`src/rtl/iob2axi_wr_split_pkg.sv`:
```
// rtl/iob2axi_wr_split_pkg.sv - shared AXI widths, channel constants and FSM state type
//
// Purpose: common definitions imported by the write splitter, its AXI
// interface and the burst calculator.
package iob2axi_wr_split_pkg;

   localparam int AXI_LEN_W   = 8;
   localparam int AXI_ID_W    = 1;
   localparam int AXI_SIZE_W  = 3;
   localparam int AXI_BURST_W = 2;
   localparam int AXI_LOCK_W  = 1;
   localparam int AXI_CACHE_W = 4;
   localparam int AXI_PROT_W  = 3;
   localparam int AXI_QOS_W   = 4;
   localparam int AXI_RESP_W  = 2;

   localparam logic [AXI_BURST_W-1:0] AXI_BURST_INCR = 2'b01;
   // normal non-cacheable, modifiable
   localparam logic [AXI_CACHE_W-1:0] AXI_CACHE_CODE = 4'd2;
   // unprivileged, non-secure, data
   localparam logic [AXI_PROT_W-1:0]  AXI_PROT_CODE  = 3'd2;

   typedef enum logic [1:0] {
      ST_IDLE = 2'd0,
      ST_ADDR = 2'd1,
      ST_DATA = 2'd2,
      ST_RESP = 2'd3
   } state_t;

   // AXI awsize encoding for a bus of data_w bits
   function automatic logic [AXI_SIZE_W-1:0] axi_size(input int data_w);
      return AXI_SIZE_W'($clog2(data_w / 8));
   endfunction

endpackage

```
`src/rtl/iob2axi_wr_split_if.sv`:
```
// rtl/iob2axi_wr_split_if.sv - AXI4 write-channel bundle (AW, W, B) with master/slave modports
//
// Purpose: groups the AXI4 write address, write data and write response
// channels. The master modport drives aw*/w*/bready, the slave modport drives
// awready/wready/bvalid/bresp.
interface iob2axi_wr_split_if #(
   parameter int AXI_ADDR_W = 32,
   parameter int DATA_W     = 32
);
   import iob2axi_wr_split_pkg::*;

   logic [AXI_ID_W-1:0]    awid;
   logic [AXI_ADDR_W-1:0]  awaddr;
   logic [AXI_LEN_W-1:0]   awlen;
   logic [AXI_SIZE_W-1:0]  awsize;
   logic [AXI_BURST_W-1:0] awburst;
   logic [AXI_LOCK_W-1:0]  awlock;
   logic [AXI_CACHE_W-1:0] awcache;
   logic [AXI_PROT_W-1:0]  awprot;
   logic [AXI_QOS_W-1:0]   awqos;
   logic                   awvalid;
   logic                   awready;

   logic [AXI_ID_W-1:0]    wid;
   logic [DATA_W-1:0]      wdata;
   logic [DATA_W/8-1:0]    wstrb;
   logic                   wlast;
   logic                   wvalid;
   logic                   wready;

   logic [AXI_RESP_W-1:0]  bresp;
   logic                   bvalid;
   logic                   bready;

   modport master (
      output awid, awaddr, awlen, awsize, awburst, awlock, awcache, awprot, awqos, awvalid,
      input  awready,
      output wid, wdata, wstrb, wlast, wvalid,
      input  wready,
      input  bresp, bvalid,
      output bready
   );

   modport slave (
      input  awid, awaddr, awlen, awsize, awburst, awlock, awcache, awprot, awqos, awvalid,
      output awready,
      input  wid, wdata, wstrb, wlast, wvalid,
      output wready,
      output bresp, bvalid,
      input  bready
   );

endinterface

```
`src/rtl/iob2axi_burst_calc.sv`:
```
// rtl/iob2axi_burst_calc.sv - combinational size of the next INCR burst
//
// Purpose: burst = min(remain, MAX_BURST, beats left before the next 4 KB
// boundary). Reusable by a read-side splitter.
// Ports:
//   addr_lo_i  low 12 bits of the burst start byte address
//   remain_i   beats still to be issued in the transfer
//   burst_o    beats in the next burst ($clog2(MAX_BURST)+1 bits)
// Configuration: IOB2AXI_WR_4K_SPLIT_EN enables the 4 KB clip; without it the
// caller guarantees no crossing and only remain/MAX_BURST limit the burst.
module iob2axi_burst_calc #(
   parameter int DATA_W    = 32,
   parameter int XFER_W    = 16,
   parameter int MAX_BURST = 256
) (
   input  logic [11:0]               addr_lo_i,
   input  logic [XFER_W-1:0]         remain_i,
   output logic [$clog2(MAX_BURST):0] burst_o
);

   localparam int OFF_W = $clog2(DATA_W / 8);
   // wide enough for remain and for 4096 in bytes
   localparam int CW    = (XFER_W > 13) ? XFER_W : 13;

   logic [CW-1:0] to_4k;
   logic [CW-1:0] lim;

   always_comb begin
`ifdef IOB2AXI_WR_4K_SPLIT_EN
      to_4k = (CW'(4096) - CW'(addr_lo_i)) >> OFF_W;
`else
      to_4k = CW'(MAX_BURST);
`endif
      lim = CW'(MAX_BURST);
      if (to_4k < lim)
         lim = to_4k;
      if (CW'(remain_i) < lim)
         lim = CW'(remain_i);
      burst_o = ($clog2(MAX_BURST)+1)'(lim);
   end

`ifndef IOB2AXI_WR_4K_SPLIT_EN
   wire unused_addr_lo = ^addr_lo_i;
`endif

endmodule

```
`src/rtl/iob2axi_wr_split.sv`:
```
// rtl/iob2axi_wr_split.sv - native write stream to AXI4 INCR burst splitter
//
// Purpose: accepts one transfer (addr, length beats) and issues it as a
// sequence of single-outstanding AXI4 INCR bursts of at most MAX_BURST beats.
// Ports:
//   clk, rst          clock, asynchronous active-high reset
//   run_i, addr_i,    transfer start pulse (sampled when ready_o=1),
//   length_i          start byte address, length in beats (0 = none)
//   ready_o, error_o  idle flag; OR of bresp[1] over the last transfer
//   s_valid_i, s_addr_i (ignored), s_wdata_i, s_wstrb_i, s_ready_o
//                     native write beat stream
//   m_axi             AXI4 write channels (master modport)
// Configuration: IOB2AXI_WR_4K_SPLIT_EN clips bursts at 4 KB boundaries.
module iob2axi_wr_split
   import iob2axi_wr_split_pkg::*;
#(
   parameter int ADDR_W     = 32,
   parameter int DATA_W     = 32,
   parameter int AXI_ADDR_W = ADDR_W,
   parameter int XFER_W     = 16,
   parameter int MAX_BURST  = 256
) (
   input  logic                  clk,
   input  logic                  rst,
   input  logic                  run_i,
   input  logic [AXI_ADDR_W-1:0] addr_i,
   input  logic [XFER_W-1:0]     length_i,
   output logic                  ready_o,
   output logic                  error_o,
   input  logic                  s_valid_i,
   input  logic [ADDR_W-1:0]     s_addr_i,
   input  logic [DATA_W-1:0]     s_wdata_i,
   input  logic [DATA_W/8-1:0]   s_wstrb_i,
   output logic                  s_ready_o,
   iob2axi_wr_split_if.master    m_axi
);

   localparam int BURST_W = $clog2(MAX_BURST) + 1;
   localparam int STRB_W  = DATA_W / 8;
   localparam int OFF_W   = $clog2(STRB_W);
   localparam logic [AXI_ADDR_W-1:0] ALIGN_MASK = ~AXI_ADDR_W'(STRB_W - 1);

   state_t                state_q, state_d;
   logic [AXI_ADDR_W-1:0] addr_q, addr_d;
   logic [XFER_W-1:0]     remain_q, remain_d;
   logic [BURST_W-1:0]    burst_q, burst_d;
   logic [BURST_W-1:0]    beat_q, beat_d;
   logic                  error_q, error_d;
   logic [BURST_W-1:0]    burst_calc;
   logic                  last_beat;
   logic                  w_hs;

   // sized from the next-state address/remain so the burst is ready in the
   // first ADDR cycle
   iob2axi_burst_calc #(
      .DATA_W   (DATA_W),
      .XFER_W   (XFER_W),
      .MAX_BURST(MAX_BURST)
   ) u_burst_calc (
      .addr_lo_i(addr_d[11:0]),
      .remain_i (remain_d),
      .burst_o  (burst_calc)
   );

   always_ff @(posedge clk or posedge rst) begin
      if (rst) begin
         state_q  <= ST_IDLE;
         addr_q   <= '0;
         remain_q <= '0;
         burst_q  <= '0;
         beat_q   <= '0;
         error_q  <= 1'b0;
      end else begin
         state_q  <= state_d;
         addr_q   <= addr_d;
         remain_q <= remain_d;
         burst_q  <= burst_d;
         beat_q   <= beat_d;
         error_q  <= error_d;
      end
   end

   assign last_beat = (beat_q == burst_q - BURST_W'(1));
   assign w_hs      = s_valid_i & m_axi.wready;

   always_comb begin
      state_d  = state_q;
      addr_d   = addr_q;
      remain_d = remain_q;
      beat_d   = beat_q;
      error_d  = error_q;
      case (state_q)
         ST_IDLE: begin
            if (run_i) begin
               error_d = 1'b0;
               if (length_i != '0) begin
                  addr_d   = addr_i & ALIGN_MASK;
                  remain_d = length_i;
                  state_d  = ST_ADDR;
               end
            end
         end
         ST_ADDR: begin
            if (m_axi.awready) begin
               beat_d  = '0;
               state_d = ST_DATA;
            end
         end
         ST_DATA: begin
            if (w_hs) begin
               if (last_beat)
                  state_d = ST_RESP;
               else
                  beat_d = beat_q + BURST_W'(1);
            end
         end
         ST_RESP: begin
            if (m_axi.bvalid) begin
               error_d  = error_q | m_axi.bresp[1];
               addr_d   = addr_q + (AXI_ADDR_W'(burst_q) << OFF_W);
               remain_d = remain_q - XFER_W'(burst_q);
               state_d  = (remain_d != '0) ? ST_ADDR : ST_IDLE;
            end
         end
         default: state_d = ST_IDLE;
      endcase
   end

   // burst is captured only on entry to ADDR, keeping awlen stable under stall
   assign burst_d = ((state_d == ST_ADDR) && (state_q != ST_ADDR)) ? burst_calc : burst_q;

   assign ready_o   = (state_q == ST_IDLE);
   assign error_o   = error_q;
   assign s_ready_o = (state_q == ST_DATA) & m_axi.wready;

   assign m_axi.awid    = '0;
   assign m_axi.awaddr  = addr_q;
   assign m_axi.awlen   = AXI_LEN_W'(burst_q - BURST_W'(1));
   assign m_axi.awsize  = axi_size(DATA_W);
   assign m_axi.awburst = AXI_BURST_INCR;
   assign m_axi.awlock  = '0;
   assign m_axi.awcache = AXI_CACHE_CODE;
   assign m_axi.awprot  = AXI_PROT_CODE;
   assign m_axi.awqos   = '0;
   assign m_axi.awvalid = (state_q == ST_ADDR);

   assign m_axi.wid    = '0;
   assign m_axi.wdata  = s_wdata_i;
   assign m_axi.wstrb  = s_wstrb_i;
   assign m_axi.wvalid = (state_q == ST_DATA) & s_valid_i;
   assign m_axi.wlast  = (state_q == ST_DATA) & last_beat;

   assign m_axi.bready = (state_q == ST_RESP);

   wire unused_inputs = ^{s_addr_i, m_axi.bresp[0]};

endmodule

```
`src/flat_wrapper.sv`:
```
// flat-port wrapper written by rule: the top's interface ports become plain ports
module iob2axi_wr_split_flat import iob2axi_wr_split_pkg::*;
#(
   parameter int ADDR_W     = 32,
   parameter int DATA_W     = 32,
   parameter int AXI_ADDR_W = ADDR_W,
   parameter int XFER_W     = 16,
   parameter int MAX_BURST  = 256
)
  (clk, rst, run_i, addr_i, length_i, ready_o, error_o, s_valid_i, s_addr_i, s_wdata_i, s_wstrb_i, s_ready_o, m_axi_awid, m_axi_awaddr, m_axi_awlen, m_axi_awsize, m_axi_awburst, m_axi_awlock, m_axi_awcache, m_axi_awprot, m_axi_awqos, m_axi_awvalid, m_axi_awready, m_axi_wid, m_axi_wdata, m_axi_wstrb, m_axi_wlast, m_axi_wvalid, m_axi_wready, m_axi_bresp, m_axi_bvalid, m_axi_bready);
  iob2axi_wr_split_if #(.AXI_ADDR_W(AXI_ADDR_W), .DATA_W(DATA_W)) m_axi_i ();
  input  logic clk;
  input  logic rst;
  input  logic run_i;
  input  logic [AXI_ADDR_W-1:0] addr_i;
  input  logic [XFER_W-1:0] length_i;
  output logic ready_o;
  output logic error_o;
  input  logic s_valid_i;
  input  logic [ADDR_W-1:0] s_addr_i;
  input  logic [DATA_W-1:0] s_wdata_i;
  input  logic [DATA_W/8-1:0] s_wstrb_i;
  output logic s_ready_o;
  output wire logic [$bits(m_axi_i.awid)-1:0] m_axi_awid;
  output wire logic [$bits(m_axi_i.awaddr)-1:0] m_axi_awaddr;
  output wire logic [$bits(m_axi_i.awlen)-1:0] m_axi_awlen;
  output wire logic [$bits(m_axi_i.awsize)-1:0] m_axi_awsize;
  output wire logic [$bits(m_axi_i.awburst)-1:0] m_axi_awburst;
  output wire logic [$bits(m_axi_i.awlock)-1:0] m_axi_awlock;
  output wire logic [$bits(m_axi_i.awcache)-1:0] m_axi_awcache;
  output wire logic [$bits(m_axi_i.awprot)-1:0] m_axi_awprot;
  output wire logic [$bits(m_axi_i.awqos)-1:0] m_axi_awqos;
  output wire logic [$bits(m_axi_i.awvalid)-1:0] m_axi_awvalid;
  input wire logic [$bits(m_axi_i.awready)-1:0] m_axi_awready;
  output wire logic [$bits(m_axi_i.wid)-1:0] m_axi_wid;
  output wire logic [$bits(m_axi_i.wdata)-1:0] m_axi_wdata;
  output wire logic [$bits(m_axi_i.wstrb)-1:0] m_axi_wstrb;
  output wire logic [$bits(m_axi_i.wlast)-1:0] m_axi_wlast;
  output wire logic [$bits(m_axi_i.wvalid)-1:0] m_axi_wvalid;
  input wire logic [$bits(m_axi_i.wready)-1:0] m_axi_wready;
  input wire logic [$bits(m_axi_i.bresp)-1:0] m_axi_bresp;
  input wire logic [$bits(m_axi_i.bvalid)-1:0] m_axi_bvalid;
  output wire logic [$bits(m_axi_i.bready)-1:0] m_axi_bready;
  assign m_axi_awid = m_axi_i.awid;
  assign m_axi_awaddr = m_axi_i.awaddr;
  assign m_axi_awlen = m_axi_i.awlen;
  assign m_axi_awsize = m_axi_i.awsize;
  assign m_axi_awburst = m_axi_i.awburst;
  assign m_axi_awlock = m_axi_i.awlock;
  assign m_axi_awcache = m_axi_i.awcache;
  assign m_axi_awprot = m_axi_i.awprot;
  assign m_axi_awqos = m_axi_i.awqos;
  assign m_axi_awvalid = m_axi_i.awvalid;
  assign m_axi_i.awready = m_axi_awready;
  assign m_axi_wid = m_axi_i.wid;
  assign m_axi_wdata = m_axi_i.wdata;
  assign m_axi_wstrb = m_axi_i.wstrb;
  assign m_axi_wlast = m_axi_i.wlast;
  assign m_axi_wvalid = m_axi_i.wvalid;
  assign m_axi_i.wready = m_axi_wready;
  assign m_axi_i.bresp = m_axi_bresp;
  assign m_axi_i.bvalid = m_axi_bvalid;
  assign m_axi_bready = m_axi_i.bready;
  iob2axi_wr_split #(.ADDR_W(ADDR_W), .DATA_W(DATA_W), .AXI_ADDR_W(AXI_ADDR_W), .XFER_W(XFER_W), .MAX_BURST(MAX_BURST)) u_core (.clk(clk), .rst(rst), .run_i(run_i), .addr_i(addr_i), .length_i(length_i), .ready_o(ready_o), .error_o(error_o), .s_valid_i(s_valid_i), .s_addr_i(s_addr_i), .s_wdata_i(s_wdata_i), .s_wstrb_i(s_wstrb_i), .s_ready_o(s_ready_o), .m_axi(m_axi_i));
endmodule
```
`config.mk`:
```
export PLATFORM = ihp-sg13g2
export DESIGN_NAME = iob2axi_wr_split_flat
export DESIGN_NICKNAME = d
export VERILOG_FILES = /design/src/rtl/iob2axi_wr_split_pkg.sv /design/src/rtl/iob2axi_wr_split_if.sv /design/src/rtl/iob2axi_burst_calc.sv /design/src/rtl/iob2axi_wr_split.sv /design/src/flat_wrapper.sv
export SDC_FILE = /design/constraint.sdc
export NUM_CORES = 1
export LEC_CHECK = 0
export BUFFER_PORTS_ARGS = -buffer_cell sg13g2_buf_2
export CORE_MARGIN = 22
export CORE_UTILIZATION = 50
export DETAILED_ROUTE_END_ITERATION = 7
export HOLD_SLACK_MARGIN = 0.03
export PLACE_DENSITY = 0.78
export SYNTH_ARGS = -nofsm -noshare
export SYNTH_HDL_FRONTEND = slang
export SYNTH_SLANG_ARGS = --single-unit
```
`constraint.sdc`:
```
create_clock -name clk -period 2.3 [get_ports clk]
set_input_delay 0.345 -clock clk [delete_from_list [all_inputs] [get_ports clk]]
set_output_delay 0.345 -clock clk [all_outputs]
set_load 0.005 [all_outputs]
```
==> out/results.ini, run 1 <==
[status]
status=finished with violations
failed_checks=max-fanout violations

[min_path]
hold_class=in2reg
min_from=addr_i[25]

[routing]
wl_metal4_um=1420
drtPass1Iterations=5
drc=0
top_layer=Metal5
via_count=5403
drt_iter0_drc=364
viasPerCell=6.50
routed_wl_um=22600
ant_nets=0
wl_metal2_um=11400
metal3WireLength_um=9760
wl_per_cell_um=27.2

[sta]
holdWs_ns=0.183
drv_fanout=1
hold_viol_final=0
setup_viol=0
tightest_slew_ns=0.291
max_slew_margin_pct=88.4
period_needed_ns=2.27
post-route-period-util_pct=98.9
final_max_slew_viol_count=0
finClkSkew_ns=0.0108
tns_ns=0
timing.fmax_mhz=440

[logic_synthesis]
synth_common_cells=buf_1, o21ai_1, dfrbpq_1
syn-instance-count=727
synth-seq-cells=67
synth_area_per_cell_um2=12.9
synth_top_cell_by_area=dfrbpq_1
netlist.area_leader.share_pct=35.0
synth_comb_area_leader=simple AND/OR/NAND/NOR gates
netlist_area_um2=9370
synth.top_cells.by_area=dfrbpq_1, o21ai_1, buf_1, nand2_1, a21oi_1
ys_types=35
synth.area.mux_share_pct=0.581
yosys_warnings=1
synthSimpleGateAreaFrac_pct=26.4
synth_xor_area_share_pct=5.73
yosys_most_used_dff=dfrbpq_1
synth_most_common_cell=buf_1
ys_seq_area_share_pct=35.0
synth_compound_area_share_pct=20.2

[finish]
fin_area_um2=10500
num-nets-final=945
syn_to_final_growth_pct=12.4
layout-drive-gt1-share_pct=16.0
diodes=0

[clocking]
clock_latency_ns=0.35
cts.sinks=67
cts_buffers=17
htree_num_levels=4
clk_pin_slew_ns=0.03
root_buffer=buf_4
cts_tree=built
max-clock-path-buffers=2
hold_buffers=0

[die]
taps=0
fp.coreArea_um2=18600
start_util_pct=50.3
die_w_um=181
rows=36
ioPinCount=227
die_area_um2=32700
die_h_um=181

[setup_path]
cp.arrival_ns=2.49
start_kind=flop
end_kind=flop
cp_max_fo=6
setup.worst_path.start=u_core.burst_q[0]
reg2reg_to=u_core.burst_q[8]
r2r_slack_ns=0.03
crit_end=u_core.burst_q[8]
cp.required_ns=2.52
reg2regPathDepth=13
r2r_start=u_core.burst_q[0]
critPathKind=reg2reg

[global_route]
grt_usage_pct=9.15
grt-ovfl-total=0
grt_pass1_vias=5272
antenna_found_initial=0
grt_max_degree=17
grt_pass1_wl_um=34900

[placed_design]
dpl_cell_area_um2=10000
dpl.hpwl_um=18300
place.gp.congestion=0.568
io_buffers=98

[power_and_ir_drop]
ir_worst_vdd_mv=15.2
power.leakage_nw=559
powerDensity_nw_per_um2=570

[flow_run]
maxCapViolCount=0

==> how the worst min path moves through the flow <==
stage / slack, ns / depth (start not counted) / endpoint
3_5_place_dp: 0.28 / 2 / u_core.error_o
4_1_cts: 0.17 / 3 / u_core.m_axi.awaddr[25]
3_3_place_gp: 0.27 / 2 / u_core.error_o
5_1_grt: 0.14 / 3 / u_core.m_axi.awaddr[25]
2_1_floorplan: 0.27 / 2 / u_core.error_o
6_report: 0.18 / 3 / u_core.m_axi.awaddr[25]
==> cells in the final DEF (no fill, tap or decap), types with 2 or more instances in the layout <==
cell type / Yosys / final
nand2_1: 63 / 63
nor3_2: 1 / 2
nor2b_1: 13 / 12
and4_1: 7 / 7
or3_1: 3 / 3
buf_2: 7 / 107
nand2b_1: 17 / 17
and3_1: 3 / 3
xor2_1: 12 / 12
dfrbpq_1: 67 / 67
nand3b_1: 5 / 5
buf_8: 1 / 16
and2_1: 21 / 21
nor2_1: 43 / 43
nor2b_2: 1 / 2
buf_1: 97 / 55
a21oi_1: 43 / 43
tielo: 1 / 17
or2_1: 11 / 10
o21ai_1: 79 / 79
mux2_1: 3 / 3
nor4_1: 10 / 10
tiehi: 1 / 4
a22oi_1: 32 / 32
a21o_1: 13 / 13
nand4_1: 17 / 17
inv_1: 48 / 61
or4_1: 4 / 4
a221oi_1: 19 / 19
buf_4: 4 / 3
nand3_1: 41 / 41
nor3_1: 13 / 12
xnor2_1: 25 / 25
==> registers in the layout (all words and copies together), names as in the netlist <==
| register | flops |
|---|---|
| u_core.remain_q | 16 |
| u_core.state_q | 2 |
| u_core.error_o | 1 |
| u_core.beat_q | 9 |
| u_core.burst_q | 9 |
| u_core.m_axi.awaddr | 30 |
==> cell families (layout without fill, tap and decap cells) <==
group,count (synthesis),in the layout
other cells,2,21
buf+inv,157,242
flops,67,67
xor+xnor,37,37
mux,3,3
compound gates,186,186
simple gates,275,275
==> through the flow <==
stage	setup WS [ns]	util [%]	power, mW	instances
detailed placement	0.0796	53.8	5.05	795
floorplan	0.343	-	4.21	746
finish	0.0257	56.6	6.01	831
global route	-0.0796	56.6	6.40	831
CTS	0.0724	56.2	5.95	825
global placement	0.155	53.8	4.95	795
==> critical path, stage by stage, from the launching register on <==
cell and delay [ns]:
dfrbpq_1 0.19, nor2b_2 0.18, a221oi_1 0.12, buf_2 0.13, a22oi_1 0.15, a21o_1 0.20, a22oi_1 0.17, buf_1 0.12
o21ai_1 0.15, and4_1 0.19, nand4_1 0.13, buf_2 0.13, or2_2 0.17, mux2_1 0.12
==> power breakdown <==
group          total [mW]  internal [mW]  switching, mW
clock               0.895          0.542          0.353
sequential           2.56           2.21          0.350
combinational        2.55           1.05           1.50
==> layout make-up <==
type | count | area [um^2]
flip-flops and latches | 67 | 3280
repair buffers | 164 | 1400
tie cells | 21 | 152
clock inverters | 13 | 70.8
clock buffers | 17 | 392
fillers | 1046 | 8080
multi-input cells | 501 | 4980
inverters | 48 | 261
==> per-layer routing <==
metal | global-route usage, % | vias up
Metal4 | 0.562 | 4
Metal3 | 13.9 | 224
Metal1 | - | 2690
Metal2 | 23.3 | 2485
Metal5 | 0 | -
==> repair_timing <==
| action | CTS | global route |
|---|---|---|
| setup buffers | 0 | 6 |
| resized for setup | 0 | 5 |
| endpoints found under the setup margin | 0 | 10 |
No activity file was read; power rests on OpenSTA's default activity.
==> run 2: changes to the inputs <==
Settings changed: ABC_AREA set to 1.
==> run 2 against run 1 <==
Effect of this change: total power increased by 7.9%; die area down 3.7%; setup slack lost 0.12 ns; the run ends with max-fanout violations, negative setup slack unresolved; non-clock buffer count is 75 higher; sequential share of layout area shrank 1.5 points; largest power group is now combinational logic; maximum frequency decreased by 5.1%; critical endpoint is now u_core.m_axi.awaddr[26]; via count is 2.1% lower; sequential cell count stayed put; synthesized cell count did not move.
==> out/results.ini, run 2 <==
[status]
status=finished with violations
failed_checks=max-fanout violations, negative setup slack

[sta]
holdWs_ns=0.206
post-route-period-util_pct=104
setup_viol=13
hold_viol_final=0
max_slew_margin_pct=86.1
rsz0062_at_grt=yes
drv_fanout=1
timing.fmax_mhz=417
period_needed_ns=2.40
tightest_slew_ns=0.349
finClkSkew_ns=0.0110
final_max_slew_viol_count=0
layout_setup_ws_ns=-0.0977

[finish]
layout_common_cells=buf_1, nand2_1, inv_1, buf_2, dfrbpq_1
n_fill_cell=934
final_common_cell=buf_1
largest_reg_flops=30
regArea_um2=3290
multiInputGateArea_um2=4600
syn_to_final_growth_pct=24.6
layout-drive-gt1-share_pct=23.2
fin_area_um2=11100
stdcell_count=934
diodes=0
fin_util_pct=62.9
num-nets-final=1048

[logic_synthesis]
synth-seq-cells=67
netlist.area_leader.share_pct=36.8
synth_common_cells=nand2_1, inv_1, buf_1
syn-instance-count=727
yosys_most_used_dff=dfrbpq_1
synth.top_cells.by_area=dfrbpq_1, nand2_1, inv_1, buf_1, o21ai_1
ys_seq_area_share_pct=36.8
synth_most_common_cell=nand2_1
ys_types=31
netlist_area_um2=8920
synth_area_per_cell_um2=12.3
synth_top_cell_by_area=dfrbpq_1
yosys_warnings=1

[global_route]
metal3_usage_pct=15.3
grt-ovfl-total=0
grt.busiest_layer=Metal2
grt_usage_pct=9.00
grt_pass1_wl_um=32500
grt_max_degree=17
metal2_usage_pct=21.2
antenna_found_initial=0
grtUsagemetal4_pct=0.277
grt_pass1_vias=5161

[die]
taps=0
ioPinCount=227
die_area_um2=31500
die_w_um=178
start_util_pct=50.5
fp.coreArea_um2=17700
rows=35
die_h_um=178

[clocking]
htree_num_levels=4
cts.sinks=67
hold_buffers=0
cts_buffers=17
max-clock-path-buffers=2
clk_pin_slew_ns=0.04
root_buffer=buf_4
cts_tree=built
clock_latency_ns=0.34

[placed_design]
dpl_cell_area_um2=9970
place.gp.congestion=0.572
dpl.hpwl_um=16700
dp.cells=859
io_buffers=98

[routing]
wl_per_cell_um=23.6
metal3WireLength_um=10200
drt_iter0_drc=355
via_count=5288
wl_metal2_um=10600
drtPass1Iterations=5
wl_metal4_um=1220
viasPerCell=5.66
ant_nets=0
routed_wl_um=22000
drc=0

[setup_path]
end_kind=flop
cp.arrival_ns=2.61
path_buf_inv=5
worstPathCellList=nand2_2 -> o21ai_1 -> nand2_2 -> nand2_2 -> nand3_1 -> nand2_2 -> nand3_1 -> nand2_2 -> nand2_2 -> nand2_2 -> nand4_1 -> buf_1 -> nor3_2 -> nand4_1 -> nor3_2 -> nand4_1 -> buf_2 -> buf_1 -> buf_8 -> inv_2 -> nand2_2 -> xnor2_1 -> nor2_1 -> o21ai_1
critPathKind=reg2reg
start_kind=flop
cp_max_fo=3
max_stage_delay_ns=0.19
cp_slowest_cell=dfrbpq_2
cpLargestDelayFamily=simple AND/OR/NAND/NOR gates
cp.required_ns=2.51
crit_top_cell=nand2_2

[power_and_ir_drop]
ir_worst_vdd_mv=13.1
powerDensity_nw_per_um2=583
power.leakage_nw=476

[min_path]
hold_class=in2reg

[flow_run]
maxCapViolCount=0

-- run 2: changes by cell type in the layout (fill, tap and decap cells not counted), moves of 16 or more --
cell,change
a22oi_1,-18
a221oi_1,-17
a21oi_1,-16
nand2_1,+52
nand2_2,+30
nor2_2,+17
o21ai_1,-27
inv_1,+47
buf_1,+71
-- run 2: cell families (layout without fill, tap and decap cells) --
logic type | Yosys count | after routing | synth area share, %
and+or+nand+nor | 332 | 332 | 31.1
AOI/OAI and AO/OA | 105 | 105 | 11.2
other | 2 | 21 | 0.163
DFF | 67 | 67 | 36.8
xor gates and xnor gates | 38 | 38 | 6.18
buffers and inverters | 183 | 371 | 14.5
-- run 2: tightest hold or removal path: stages --
cell     delay [ns]
buf_2          0.06
a21oi_1        0.07
nor2_1         0.04
-- run 2: cell type report --
| type | instances | share of cell area, % |
|---|---|---|
| clock inverters | 13 | 0.637 |
| tie cells | 21 | 1.37 |
| clock buffers | 17 | 3.53 |
| repair buffers | 239 | 18.3 |
| inverters | 102 | 5.14 |
| flip-flops and latches | 67 | 29.6 |
| multi-input cells | 475 | 41.4 |
-- run 2: what timing repair did --
action                                  4_1_cts  5_1_grt
pin swaps                                     5       35
endpoints found under the setup margin       18       28
resized for setup                            13       68
setup buffers                                18       32
-- run 2: metrics by stage --
step | power (mW) | setup TNS (ns) | setup slack, ns
2_1_floorplan | 4.18 | -0.500 | -0.107
3_3_place_gp | 5.05 | -0.0890 | -0.0300
3_5_place_dp | 5.17 | -1.05 | -0.0953
4_1_cts | 6.14 | 0 | 0.000685
5_1_grt | 6.90 | -4.85 | -0.274
6_report | 6.48 | -0.662 | -0.0977
-- run 2: layer usage --
layer,vias up,share of wire [%]
Metal4,0,5.6
Metal1,2683,-
Metal5,-,0
Metal3,235,46
Metal2,2370,48
-- run 2: worst paths after layout --
| check | startpoint | end | slack (ns) | cells after the start |
|---|---|---|---|---|
| worst max-delay path | u_core.burst_q[0] | u_core.m_axi.awaddr[26] | -0.1 | 24 |
| worst min-delay path | m_axi_bresp[1] | u_core.error_o | 0.21 | 3 |
| min in group asynchronous | rst | u_core.remain_q[8] | 0.27 | 2 |
| worst max register to register | u_core.burst_q[0] | u_core.m_axi.awaddr[26] | -0.1 | 24 |
| max in group asynchronous | rst | u_core.remain_q[3] | 1.42 | 5 |
| worst min register to register | u_core.error_o | u_core.error_o | 0.30 | 2 |
-- run 2: power by group --
| group | internal, mW | switching (mW) | total, mW |
|---|---|---|---|
| sequential | 2.24 | 0.317 | 2.56 |
| clock | 0.541 | 0.367 | 0.908 |
| combinational | 1.32 | 1.69 | 3.01 |
